`src/rtl/if_sweep_pkg.sv`:
```
// if_sweep_pkg: shared state encoding and widths for the IfEnt operand sweeper.
//   sweep_state_t : sweep FSM states
//   CHK_W         : checksum width
//   SETTLE_W      : settle counter width (SETTLE up to 15)
package if_sweep_pkg;
    typedef enum logic [2:0] {IDLE, DRIVE, CAPTURE, HOLD, ADVANCE, FIN, DONE} sweep_state_t;
    localparam int CHK_W = 16;
    localparam int SETTLE_W = 4;
endpackage

```
`src/rtl/if_sweep_chk.sv`:
```
// if_sweep_chk: rotate-left-then-xor checksum over accepted result bytes.
//   clk, rst_n : clock, async active-low reset
//   clr        : synchronous clear (sweep start)
//   en         : fold din into the checksum (record accepted)
//   din        : sampled result value
//   chk        : running checksum
module if_sweep_chk
    import if_sweep_pkg::*;
#(
    parameter int NX = 8
) (
    input  logic             clk,
    input  logic             rst_n,
    input  logic             clr,
    input  logic             en,
    input  logic [NX-1:0]    din,
    output logic [CHK_W-1:0] chk
);
    always_ff @(posedge clk or negedge rst_n) begin
        if (!rst_n)
            chk <= '0;
        else if (clr)
            chk <= '0;
        else if (en)
            chk <= {chk[CHK_W-2:0], chk[CHK_W-1]} ^ CHK_W'(din);
    end
endmodule

```
`src/rtl/if_operand_sweeper.sv`:
```
// if_operand_sweeper: sweeps every (A,B) grid point through an IfEnt datapath and streams {A,B,X} records.
//   clk, rst_n        : clock, async active-low reset
//   start             : begin sweep (honoured in IDLE/DONE only)
//   busy, done        : sweep in progress / sweep complete (level)
//   a_out, b_out      : operands driven to the datapath
//   xin               : datapath result
//   res_valid/ready   : record handshake; res_a/res_b/res_x record payload
//   count             : records accepted since start (saturating)
//   chk               : result checksum, present only when IF_SWEEP_CHK_EN is defined, else 0
module if_operand_sweeper
    import if_sweep_pkg::*;
#(
    parameter int NX     = 8,
    parameter int B_STEP = 1,
    parameter int SETTLE = 1
) (
    input  logic             clk,
    input  logic             rst_n,
    input  logic             start,
    output logic             busy,
    output logic             done,
    output logic [NX-1:0]    a_out,
    output logic [NX-1:0]    b_out,
    input  logic [NX-1:0]    xin,
    output logic             res_valid,
    input  logic             res_ready,
    output logic [NX-1:0]    res_a,
    output logic [NX-1:0]    res_b,
    output logic [NX-1:0]    res_x,
    output logic [2*NX:0]    count,
    output logic [CHK_W-1:0] chk
);
    sweep_state_t state, state_nx;
    logic [SETTLE_W-1:0] settle_cnt;
    logic [NX:0] b_sum;
    logic go, acc, carry;

    assign go    = start && (state == IDLE || state == DONE);
    assign acc   = res_valid && res_ready;
    // one extra bit so the carry out of B marks the end of a row
    assign b_sum = {1'b0, b_out} + (NX+1)'(B_STEP);
    assign carry = b_sum[NX];

    always_comb begin
        state_nx = state;
        case (state)
            IDLE, DONE: state_nx = go ? DRIVE : state;
            DRIVE:      state_nx = (settle_cnt == SETTLE_W'(SETTLE - 1)) ? CAPTURE : DRIVE;
            CAPTURE:    state_nx = HOLD;
            HOLD:       state_nx = acc ? ADVANCE : HOLD;
            ADVANCE:    state_nx = (carry && &a_out) ? FIN : DRIVE;
            FIN:        state_nx = DONE;
            default:    state_nx = IDLE;
        endcase
    end

    always_ff @(posedge clk or negedge rst_n) begin
        if (!rst_n) begin
            state      <= IDLE;
            settle_cnt <= '0;
            a_out      <= '0;
            b_out      <= '0;
            res_valid  <= 1'b0;
            res_a      <= '0;
            res_b      <= '0;
            res_x      <= '0;
            count      <= '0;
            busy       <= 1'b0;
            done       <= 1'b0;
        end else begin
            state      <= state_nx;
            settle_cnt <= (state == DRIVE) ? settle_cnt + 1'b1 : '0;
            if (go) begin
                a_out <= '0;
                b_out <= '0;
                count <= '0;
                busy  <= 1'b1;
                done  <= 1'b0;
            end
            if (state == CAPTURE) begin
                res_a     <= a_out;
                res_b     <= b_out;
                res_x     <= xin;
                res_valid <= 1'b1;
            end
            if (state == HOLD && acc) begin
                res_valid <= 1'b0;
                if (!(&count))
                    count <= count + 1'b1;
            end
            if (state == ADVANCE) begin
                b_out <= carry ? '0 : b_sum[NX-1:0];
                if (carry)
                    a_out <= a_out + 1'b1;
            end
            if (state == FIN) begin
                busy <= 1'b0;
                done <= 1'b1;
            end
        end
    end

`ifdef IF_SWEEP_CHK_EN
    if_sweep_chk #(.NX(NX)) u_chk (
        .clk   (clk),
        .rst_n (rst_n),
        .clr   (go),
        .en    (acc),
        .din   (res_x),
        .chk   (chk)
    );
`else
    assign chk = '0;
`endif
endmodule

```
`config.mk`:
```
export PLATFORM = asap7
export DESIGN_NAME = if_operand_sweeper
export DESIGN_NICKNAME = d
export VERILOG_FILES = /design/src/rtl/if_sweep_pkg.sv /design/src/rtl/if_sweep_chk.sv /design/src/rtl/if_operand_sweeper.sv
export SDC_FILE = /design/constraint.sdc
export NUM_CORES = 1
export LEC_CHECK = 0
export ABC_AREA = 1
export BUFFER_PORTS_ARGS = -buffer_cell BUFx2_ASAP7_75t_R
export CORE_UTILIZATION = 40
export CORNER = TC
export DETAILED_ROUTE_END_ITERATION = 8
export SYNTH_ARGS = -nofsm -noshare
export SYNTH_HDL_FRONTEND = slang
export SYNTH_SLANG_ARGS = --single-unit
```
`constraint.sdc`:
```
# times in ps, capacitances in fF
create_clock -name clk -period 270 [get_ports clk]
set_input_delay 54 -clock clk [delete_from_list [all_inputs] [get_ports clk]]
set_output_delay 54 -clock clk [all_outputs]
set_load 3 [all_outputs]
```
Word-level counts from Yosys, hierarchy flattened. Cells that the tools add are included.

Add/subtract/negate cells: 4. Equality and inequality tests: 7. Mux-type cells: 21. Reductions and logical operators: 13.

Operators by type and width (count): $mux 17 (3); $mux 8 (6); $pmux 3 s6 (1); $add 17x1->17 const B (1); $reduce_and 17->1 (1); $add 8x1->9 const B (1); $eq 3x3->1 const B (3); $mux 3 (3); $add 8x1->8 const B (1); $reduce_and 8->1 (1); $eq 3x2->1 const B (2); $mux 1 (6); $reduce_bool 2->1 (3); $add 4x1->4 const B (1); $logic_and 1x1->1 (4); $logic_not 4->1 (1); $mux 4 (1); $eq 3x1->1 const B (1); $logic_not 3->1 (1); $mux 2 (1); $ne 2x2->1 const B (1); $reduce_or 2->1 (1); $logic_or 1x1->1 (1).

Bits in registers: 67. Input bits: 12. Output and inout bits: 76. Word-level logic and storage cells: 56.

Longest topological paths before layout. Gate-level depths: netlist of run 1.

Depth in word-level cells: 6. Depth in mapped cells: 10. Gate-level depth less buffers: 8.

Worst setup path after synthesis of run 1. OpenSTA, ideal clock, no wires.

Path type: reg-to-reg. From: register count[0]. To: register count[6]. Data arrival time: 244.9 ps. Required time: 241.8 ps. Path slack: -3.1 ps. Cell stages (with the launch flop): 9. Path buffers: 1. Clock period less this slack: 273.1 ps. Cell sequence: DFFASRHQNx1 > NOR2x2 > NAND2x2 > NOR2x2 > AND2x2 > AOI21x1 > BUFx6f > NAND2x2 > OAI21x1.

Cells in the longest elaborated chain, start to end: 3. Elaborated cells on any way between the ends: 4. Classes of those cells: add/sub: 1; mux: 2; reduce/logical: 1.

RTL lines: from (decl) (line if_operand_sweeper.sv:30) `output logic [2*NX:0] count,`; from (signal assigned) (line if_operand_sweeper.sv:89) `count <= count + 1'b1;`; $add 17x1->17 / $reduce_and 17->1 (equally long branches) (line if_operand_sweeper.sv:89, if_operand_sweeper.sv:88); $mux 17 (*) (line if_operand_sweeper.sv:88) `if (!(&count))`; $mux 17 (*) (line if_operand_sweeper.sv:86) `if (state == HOLD && acc) begin`.

Mark *: on every way between the ends. The rest lies on a longest branch, timed or not. A chain may end at the register's enable or synchronous reset.

Worst setup path after layout of run 1.
From: register count[1]. To: register count[0].

Cells in the longest elaborated chain, start to end: 3.

RTL lines (line): $reduce_and 17->1 (if_operand_sweeper.sv:88); $mux 17 (if_operand_sweeper.sv:88); $mux 17 (if_operand_sweeper.sv:86).

Every way passes these cells.

==> results of run 1 <==
==> worst paths after layout <==
path                            slack (ps)  cells past startpoint              endpoint
max in group asynchronous              217                      2    count[8]$_DFF_PN0_
worst min-delay path                    11                      2  res_x[4]$_DFFE_PN0P_
worst max register to register           9                      8    count[0]$_DFF_PN0_
worst min register to register          62                      1  b_out[2]$_DFFE_PN0P_
worst max-delay path                     9                      8    count[0]$_DFF_PN0_
min in group asynchronous               13                      2  res_b[2]$_DFFE_PN0P_
==> power breakdown <==
part           switching, mW  internal [mW]
Combinational          0.422          0.309
Sequential            0.0787          0.368
Clock                  0.101         0.0826
Total                  0.601          0.759
==> sequential cells by signal, indices dropped and copies added (netlist names) <==
| signal | count |
|---|---|
| res_a | 8 |
| busy | 1 |
| done | 1 |
| res_b | 8 |
| count | 17 |
| b_out | 8 |
| a_out | 8 |
| state | 3 |
| res_valid | 1 |
| settle_cnt | 4 |
| res_x | 8 |
==> worst max-delay path: stages (launching register included) <==
cell         delay [ps]
DFFASRHQNx1          75
NOR2x2               28
NAND2x2              23
NOR2x2               22
AND2x2               28
AOI21x1              14
BUFx6f               28
NAND2x2              12
OAI21x1               8
==> logic make-up (layout without fill, tap and decap cells) <==
family          after synthesis  count (layout)
flops                        67              67
buf+inv                     104             193
simple gates                156             156
other cells                   2              83
compound gates               78              78
xor+xnor                     13              13
==> routing by layer <==
layer | global-route usage | vias to the layer above
M1 | - | 1515
M2 | 0.1567 | 2097
M3 | 0.1329 | 168
M4 | 0.02410 | 56
M5 | 0.03028 | 0
M6 | 0 | 0
M7 | 0 | -
==> cell usage after synthesis, types with 2 or more instances <==
library cell,count
NOR2x2,9
NAND3x1,4
AOI22x1,6
NAND2x2,14
OAI21x1,21
AO21x1,31
XNOR2x2,2
OR3x1,7
AOI21x1,8
INVx1,69
AND3x1,9
BUFx2,20
NAND2x1,37
OAI22x1,3
INVx3,3
INVx2,6
BUFx6f,4
AND2x2,10
DFFASRHQNx1,67
NOR2x1,64
OA21x2,8
XOR2x2,11
==> what timing repair did <==
action                     in CTS  in global routing
setup buffers                   0                  4
gates resized for setup         0                  2
setup endpoints to repair       0                  4
==> final cells by class <==
class / count / area, sq um / share of cell area
Clock inverter: 2 / 0.1604 / 0.002269
Inverter: 79 / 3.703 / 0.05239
Sequential cell: 67 / 25.40 / 0.3593
Timing Repair Buffer: 100 / 7.946 / 0.1124
Clock buffer: 12 / 1.239 / 0.01753
Tie cell: 83 / 3.630 / 0.05136
Tap cell: 88 / 2.566 / 0.03630
Multi-Input combinational cell: 247 / 26.04 / 0.3684
==> qor.txt, run 1 <==
final instance area = 70.68 sq um
Slew Limit Fails = 0
final design utilization = 0.4986
Max Cap Violations = 0
PwrDens = 19240 mW/mm^2
fillers = 808
first-pass GRT wire length = 1.740 mm
worst min-delay path class = input port to register
FP Rows = 44
area share of the leading cell type in the synthesized netlist = 0.4434
DP Cell Count = 660
Adder-Cell Fraction of Synth Area = 0
largest family of logic cells by synthesized area = simple AND/OR/NAND/NOR gates
top sig layer = M5
CP Capture Type = register
H-tree depth = 3
yosys warns = 1
Area Overhead vs Synth = 23.39%
initial drt markers = 66
Compound-Gate Fraction of Synth Area = 0.1466
Die ar. = 195.1 sq um
Root Buffer = BUFx4
DR vias = 3836
Non-Filler Instances = 678
M4 wire len = 85 um
min-delay src = xin[4]
Syn Inst Count = 420
vias in the first global route = 3667
relative max-transition margin = 0.6188
most area-hungry cell type in the Yosys netlist = DFFASRHQNx1
Final ANT Viol Nets = 0
Die Wd = 13.97 um
Die Y = 13.97 um
routability cong. = 0.5441
xor and xnor fraction of the mapped netlist area = 0.03640
Top Ports = 88
Final Hold Viols = 0
Port Buffer Count = 71
CTS tree = built
Worst Path Arrival = 307 ps
commonest cells after routing, fill and taps aside = 73 x BUFx2, 68 x INVx1, 67 x DFFASRHQNx1, 67 x TIEHIx1, 63 x NOR2x1
DP Wirelength = 824 um
asr flop ratio synth = 1.000
final net count = 599
Leak Pwr = 51.98 nW
Antenna Cells = 0
fin crit share = 0.9662
M3 wire length = 498 um
CP Launch Point = count[1]$_DFF_PN0_
Total Routed Length = 1.058 mm
top cells by area, synth = DFFASRHQNx1 44%, NOR2x1 9.8%, NAND2x1 5.7%, INVx1 5.3%, AO21x1 4.7%
Starting Density = 0.4041
Hold-fix buffers, CTS = 0
clk slew on worst S/H paths = 22 ps
Mean Syn Cell Area = 0.1364 sq um
placed instance area = 68.86 sq um
clk_skew = 3.978 ps
fraction of layout cells with a size suffix above 1 = 0.3085
insertion delay of the later-clocked pin in the worst-skew pair = 63 ps
Simple-Gate Fraction of Synth Area = 0.2706
WL M2 = 431 um
DRC viols = 0
Max Fclk = 3833 MHz
Worst Setup Slack post-DPL = 5.256 ps
most common cell after layout, fill and taps aside = BUFx2
Startpoint Class = register
setup TNS = 0 ps
largest net degree at the start of global routing = 68
reg2reg start = count[1]$_DFF_PN0_
final setup fails = 0
Total Power = 1.360 mW
worst-case clock buffer depth = 2
number of synthesized register bits = 67
worst hold slack = 10.82 ps
RSZ-0062 raised after global routing = no
cts bufs inserted = 9
GRT overflow = 0
GRT Overall Usage = 0.06994
Post-Syn Area = 57.29 sq um
Crit Path Max Fanout = 10
final setup margin = 9.117 ps
CP Class = register to register
Primary FF master, synth = DFFASRHQNx1
Max IR drop VDD = 0.003963 V
DR WL/cell = 1.560 um
Critical Path RT = 316 ps
Core Region = 141.8 sq um
sequential area share after synthesis = 0.4434
status = complete, no violations
Final min period = 260.9 ps
TritonRoute pass-1 iters = 3
Tightest Pin Transition = 122.0 ps
clk sinks = 67
vias per inst = 5.658
Netlist cell types = 29
No activity file was read; power rests on OpenSTA's default activity.
==> run 2, diff against run 1 <==
- MAX_ROUTING_LAYER: unset -> M5
==> qor.txt, run 2 (synthesis results as in run 1) <==
Starting Density = 0.4041 (unchanged)
Area Overhead vs Synth = 24.66%
DP Wirelength = 812.7 um (-1.4%)
Max IR drop VDD = 0.003818 V (-3.7%)
PwrDens = 19920 mW/mm^2 (+3.5%)
DRC viols = 0 (unchanged)
Final ANT Viol Nets = 0 (unchanged)
Reg with most FFs = count
Crit Path Max Fanout = 6 (-4)
max reg flops = 17 (unchanged)
clk sinks = 67 (unchanged)
Max Fclk = 3829 MHz (-0.12%)
Tightest Pin Transition = 143.8 ps (+21.84 ps)
H-tree depth = 3 (unchanged)
final net count = 601 (+0.33%)
Total Routed Length = 1.054 mm (-0.38%)
routability cong. = 0.5881 (+8.1%)
final setup fails = 0 (unchanged)
GRT overflow = 0 (unchanged)
vias per inst = 5.645 (-0.22%)
DP Cell Count = 660 (unchanged)
Top Ports = 88 (unchanged)
status = complete, no violations
CTS tree = built
largest net degree at the start of global routing = 68 (unchanged)
CP Capture Type = register
Hold-fix buffers, CTS = 0 (unchanged)
Slew Limit Fails = 0 (unchanged)
Startpoint Class = register
reg2reg start = state[2]$_DFFE_PN0P_
clk slew on worst S/H paths = 23 ps (about the same)
Die ar. = 195.1 sq um (unchanged)
Root Buffer = BUFx4
Reg2Reg Setup Slack = 9 ps (about the same)
initial drt markers = 70 (+6.1%)
Non-Filler Instances = 682 (+0.59%)
worst hold slack = 6.219 ps (-4.604 ps)
DR WL/cell = 1.545 um (-0.96%)
Final min period = 261.2 ps (+0.3095 ps)
Critical R2R Capture = a_out[3]$_DFF_PN0_
Worst Path Arrival = 307 ps (about the same)
Total Power = 1.423 mW (+4.6%)
commonest cells after routing, fill and taps aside = 71 x BUFx2, 68 x INVx1, 67 x DFFASRHQNx1, 67 x TIEHIx1, 64 x NOR2x1
RSZ-0062 raised after global routing = yes
FP Rows = 44 (unchanged)
Leak Pwr = 53.10 nW (+2.1%)
clk_skew = 4.289 ps (+0.3108 ps)
insertion delay of the later-clocked pin in the worst-skew pair = 63 ps (about the same)
Critical Path RT = 316 ps (about the same)
worst-case clock buffer depth = 2 (unchanged)
vias in the first global route = 3684 (+0.46%)
cts bufs inserted = 9 (unchanged)
CP Class = register to register
relative max-transition margin = 0.5506 (-0.06825)
DR vias = 3850 (+0.36%)
worst min-delay path class = input port to asynchronous set/reset pin
Die Y = 13.97 um (unchanged)
Antenna Cells = 0 (unchanged)
fin crit share = 0.9674 (+0.001146)
most common cell after layout, fill and taps aside = BUFx2
R2R cell count = 8 (unchanged)
Core Region = 141.8 sq um (unchanged)
fraction of layout cells with a size suffix above 1 = 0.3114 (+0.002973)
first-pass GRT wire length = 1.740 mm (unchanged)
GRT Overall Usage = 0.09114 (+0.02120)
Final Hold Viols = 0 (unchanged)
Port Buffer Count = 71 (unchanged)
Die Wd = 13.97 um (unchanged)
Max Cap Violations = 0 (unchanged)
TritonRoute pass-1 iters = 2 (-1)
-- run 2: worst max path at each step --
stage / slack (ps) / startpoint / to / cells after the start
after floorplan: 0.9 / count[0]$_DFF_PN0_ / count[6]$_DFF_PN0_ / 8
after detailed placement: 5 / state[2]$_DFFE_PN0P_ / b_out[0]$_DFFE_PN0P_ / 7
after global placement: 10 / state[2]$_DFFE_PN0P_ / a_out[3]$_DFF_PN0_ / 7
after CTS: 0.3 / state[2]$_DFFE_PN0P_ / b_out[0]$_DFFE_PN0P_ / 7
after global routing: -2 / state[2]$_DFFE_PN0P_ / a_out[7]$_DFF_PN0_ / 8
final: 9 / state[2]$_DFFE_PN0P_ / a_out[3]$_DFF_PN0_ / 8
-- run 2: where the power goes --
part | internal, mW | switching [mW]
Clock | 0.125 | 0.113
Sequential | 0.368 | 0.0786
Combinational | 0.315 | 0.424
Total | 0.808 | 0.615
-- run 2: metrics by stage --
stage	TNS [ps]	util	instance area (sq um)	setup WS, ps
finish	0	0.5037	71.41	8.807
global route	-3.365	0.5037	71.41	-1.578
CTS	0	0.4999	70.87	0.3386
detailed placement	0	0.4857	68.86	5.492
global placement	0	0.4857	68.86	9.616
floorplan	0	-	60.83	0.8852
-- run 2: repair_timing --
action	4_1_cts	5_1_grt
resized for setup	0	1
setup buffers	0	6
endpoints found under the setup margin	0	10
-- run 2: critical path, cell delays in order (launching register included) --
cell	delay, ps
DFFASRHQNx1	79
INVx3	19
NAND2x2	23
NOR2x2	24
NAND2x1	22
NOR2x2	24
NAND2x1	24
OAI21x1	16
NOR2x1	11
-- run 2: final cells by class --
cell class	instances	area (sq um)
Fill cell	792	70.36
Multi-Input combinational cell	247	25.98
Sequential cell	67	25.40
Timing Repair Buffer	102	8.121
Inverter	79	3.703
Tie cell	83	3.630
Tap cell	88	2.566
Clock buffer	13	1.706
Clock inverter	3	0.3062
-- run 2: routing by layer --
metal | vias up | routed length (um) | GRT usage
M3 | 160 | 493 | 0.1321
M5 | 0 | 43 | 0.03007
M6 | 0 | 0 | -
M4 | 55 | 78 | 0.02185
M2 | 2114 | 439 | 0.1604
M7 | - | 0 | -
M1 | 1521 | - | -
==> run 3, diff against run 2 <==
- CORE_ASPECT_RATIO: unset -> 0.8
==> qor.txt, run 3 (synthesis results as in run 1) <==
status = complete, no violations
cts bufs inserted = 9 (unchanged)
Int Pwr = 0.7930 mW (-1.8%)
Critical Path RT = 315 ps (about the same)
Max Fclk = 3792 MHz (-0.96%)
Starting Density = 0.4079 (+0.003818)
commonest cells after routing, fill and taps aside = 75 x BUFx2, 68 x INVx1, 67 x DFFASRHQNx1, 67 x TIEHIx1, 64 x NOR2x1
clk sinks = 67 (unchanged)
final instance area = 71.50 sq um (+0.12%)
DP Wirelength = 802.6 um (-1.2%)
DRC viols = 0 (unchanged)
Core Region = 140.4 sq um (-0.94%)
FP Rows = 39 (-11%)
worst hold slack = 4.717 ps (-1.502 ps)
Worst Path Arrival = 309 ps (+2 ps)
relative max-transition margin = 0.4619 (-0.08867)
critical path's most frequent cell = NAND2x2
Antenna Cells = 0 (unchanged)
TritonRoute pass-1 iters = 2 (unchanged)
Hold-fix buffers, CTS = 0 (unchanged)
Startpoint Class = register
final design utilization = 0.5091 (+0.005381)
Tightest Pin Transition = 172.2 ps (+28.37 ps)
first-pass GRT wire length = 1.755 mm (+0.86%)
H-tree depth = 3 (unchanged)
vias in the first global route = 3800 (+3.1%)
placed instance area = 68.48 sq um (-0.55%)
fin crit share = 0.9767 (+0.009340)
fraction of layout cells with a size suffix above 1 = 0.3217 (+0.01022)
reg2reg start = state[2]$_DFFE_PN0P_
M4 wire len = 82 um (+5.1%)
Largest stage delay, worst path = 83 ps (+4 ps)
most common cell after layout, fill and taps aside = BUFx2
net switching fraction of the power = 0.4319 (about the same)
Total Power = 1.396 mW (-1.9%)
Slew Limit Fails = 0 (unchanged)
GRT Overall Usage = 0.09141 (+0.0002696)
Non-Filler Instances = 678 (-0.59%)
DP Cell Count = 649 (-1.7%)
CP Capture Type = register
power share of the clock group = 0.146 (-0.021)
Crit path max-delay family = simple AND/OR/NAND/NOR gates
Top Ports = 88 (unchanged)
RSZ-0062 raised after global routing = yes
Area Overhead vs Synth = 24.82%
combinational power share = 0.535 (+0.016)
CTS tree = built
M3 wire length = 494 um (+0.20%)
Leak Pwr = 53.98 nW (+1.7%)
worst-case clock buffer depth = 2 (unchanged)
WP depth = 7 (-1)
Max IR drop VDD = 0.005190 V (+36%)
Max Cap Violations = 0 (unchanged)
DR WL/cell = 1.565 um (+1.3%)
Crit Path Max Fanout = 7 (+1)
crit path cell chain = INVx3 > NAND2x2 > AND3x2 > NAND2x2 > NAND2x2 > NAND2x1 > OA21x2
Reg2Reg Setup Slack = 6 ps (-3 ps)
Port Buffer Count = 71 (unchanged)
final setup fails = 0 (unchanged)
Psw = 0.6030 mW (-1.9%)
CP Launch Point = state[2]$_DFFE_PN0P_
worst min-delay path class = input port to asynchronous set/reset pin
final net count = 607 (+1.0%)
Final min period = 263.7 ps (+2.522 ps)
Total Routed Length = 1.061 mm (+0.66%)
PwrDens = 19530 mW/mm^2 (-2.0%)
clk_skew = 4.038 ps (-0.2512 ps)
GRT overflow = 0 (unchanged)
Reg with most FFs = count
Worst path slowest cell = DFFASRHQNx1
initial drt markers = 68 (-2.9%)
insertion delay of the later-clocked pin in the worst-skew pair = 62 ps (about the same)
vias per inst = 5.692 (+0.83%)
routability cong. = 0.5750 (-2.2%)
Die ar. = 195.4 sq um (+0.14%)
Die Wd = 15.38 um (+10%)
Die Y = 12.70 um (-9.0%)
CP Class = register to register
Final ANT Viol Nets = 0 (unchanged)
clk slew on worst S/H paths = 20 ps (-3 ps)
max reg flops = 17 (unchanged)
largest net degree at the start of global routing = 68 (unchanged)
Root Buffer = BUFx4
crit path capture = b_out[0]$_DFFE_PN0P_
count of buffer and inverter cells on the critical path = 1 (unchanged)
Final Hold Viols = 0 (unchanged)
sequential fraction of design power = 0.319 (+0.005)
Critical R2R Capture = b_out[0]$_DFFE_PN0P_
WL M2 = 439 um (unchanged)
R2R cell count = 7 (-1)
DR vias = 3859 (+0.23%)
[run 3: changes by cell type in the layout (fill, tap and decap cells not counted), moves of 2 or more]
cell     change
BUFx2        +4
NAND2x1      -2
BUFx3        +5
NAND2x2      +2
[run 3: how the worst min path moves through the flow]
stage / start / to / slack, ps / cells after the start
3_3_place_gp: b_out[4]$_DFFE_PN0P_ / b_out[4]$_DFFE_PN0P_ / 61 / 1
5_1_grt: xin[4] / res_x[4]$_DFFE_PN0P_ / 3 / 2
2_1_floorplan: rst_n / a_out[0]$_DFF_PN0_ / 33 / 0
4_1_cts: xin[4] / res_x[4]$_DFFE_PN0P_ / 6 / 2
6_report: rst_n / count[12]$_DFF_PN0_ / 5 / 2
3_5_place_dp: b_out[5]$_DFFE_PN0P_ / b_out[5]$_DFFE_PN0P_ / 62 / 1
[run 3: power by group through the flow]
stage,registers [mW],logic (mW),clock network (mW)
final,0.445,0.748,0.203
after global routing,0.452,0.786,0.219
after CTS,0.446,0.734,0.209
after detailed placement,0.454,0.731,0
after global placement,0.452,0.728,0
after floorplan,0.468,0.532,0
[run 3: area by class of cell]
cell class	count	area, sq um
inverters	79	3.703
flip-flops and latches	67	25.40
repair buffers	108	8.733
multi-input cells	247	26.10
fillers	807	68.95
clock inverters	1	0.07290
tie cells	83	3.630
well taps	78	2.274
clock buffers	15	1.589
[run 3: what timing repair did]
action / 4_1_cts / 5_1_grt
setup buffers: 0 / 13
resized for setup: 0 / 5
setup endpoints to repair: 0 / 18
[run 3: through the flow]
step / setup slack (ps) / setup TNS, ps
after CTS: 0.2243 / 0
final: 6.285 / 0
after floorplan: 0.8852 / 0
after global placement: 3.700 / 0
after global routing: -0.1840 / -0.1840
after detailed placement: -1.012 / -3.145
[run 3: worst register-to-register path: stages (launching register included)]
cell	delay (ps)
DFFASRHQNx1	83
INVx3	23
NAND2x2	17
AND3x2	26
NAND2x2	30
NAND2x2	27
NAND2x1	17
OA21x2	23
[run 3: layer usage]
layer  up-vias  share of wire  global-route usage
M3         169           0.47              0.1319
M5           0          0.041             0.02210
M4          66          0.077             0.02878
M1        1533              -                   -
M6           0              0                   -
M2        2091           0.41              0.1634
M7           -              0                   -
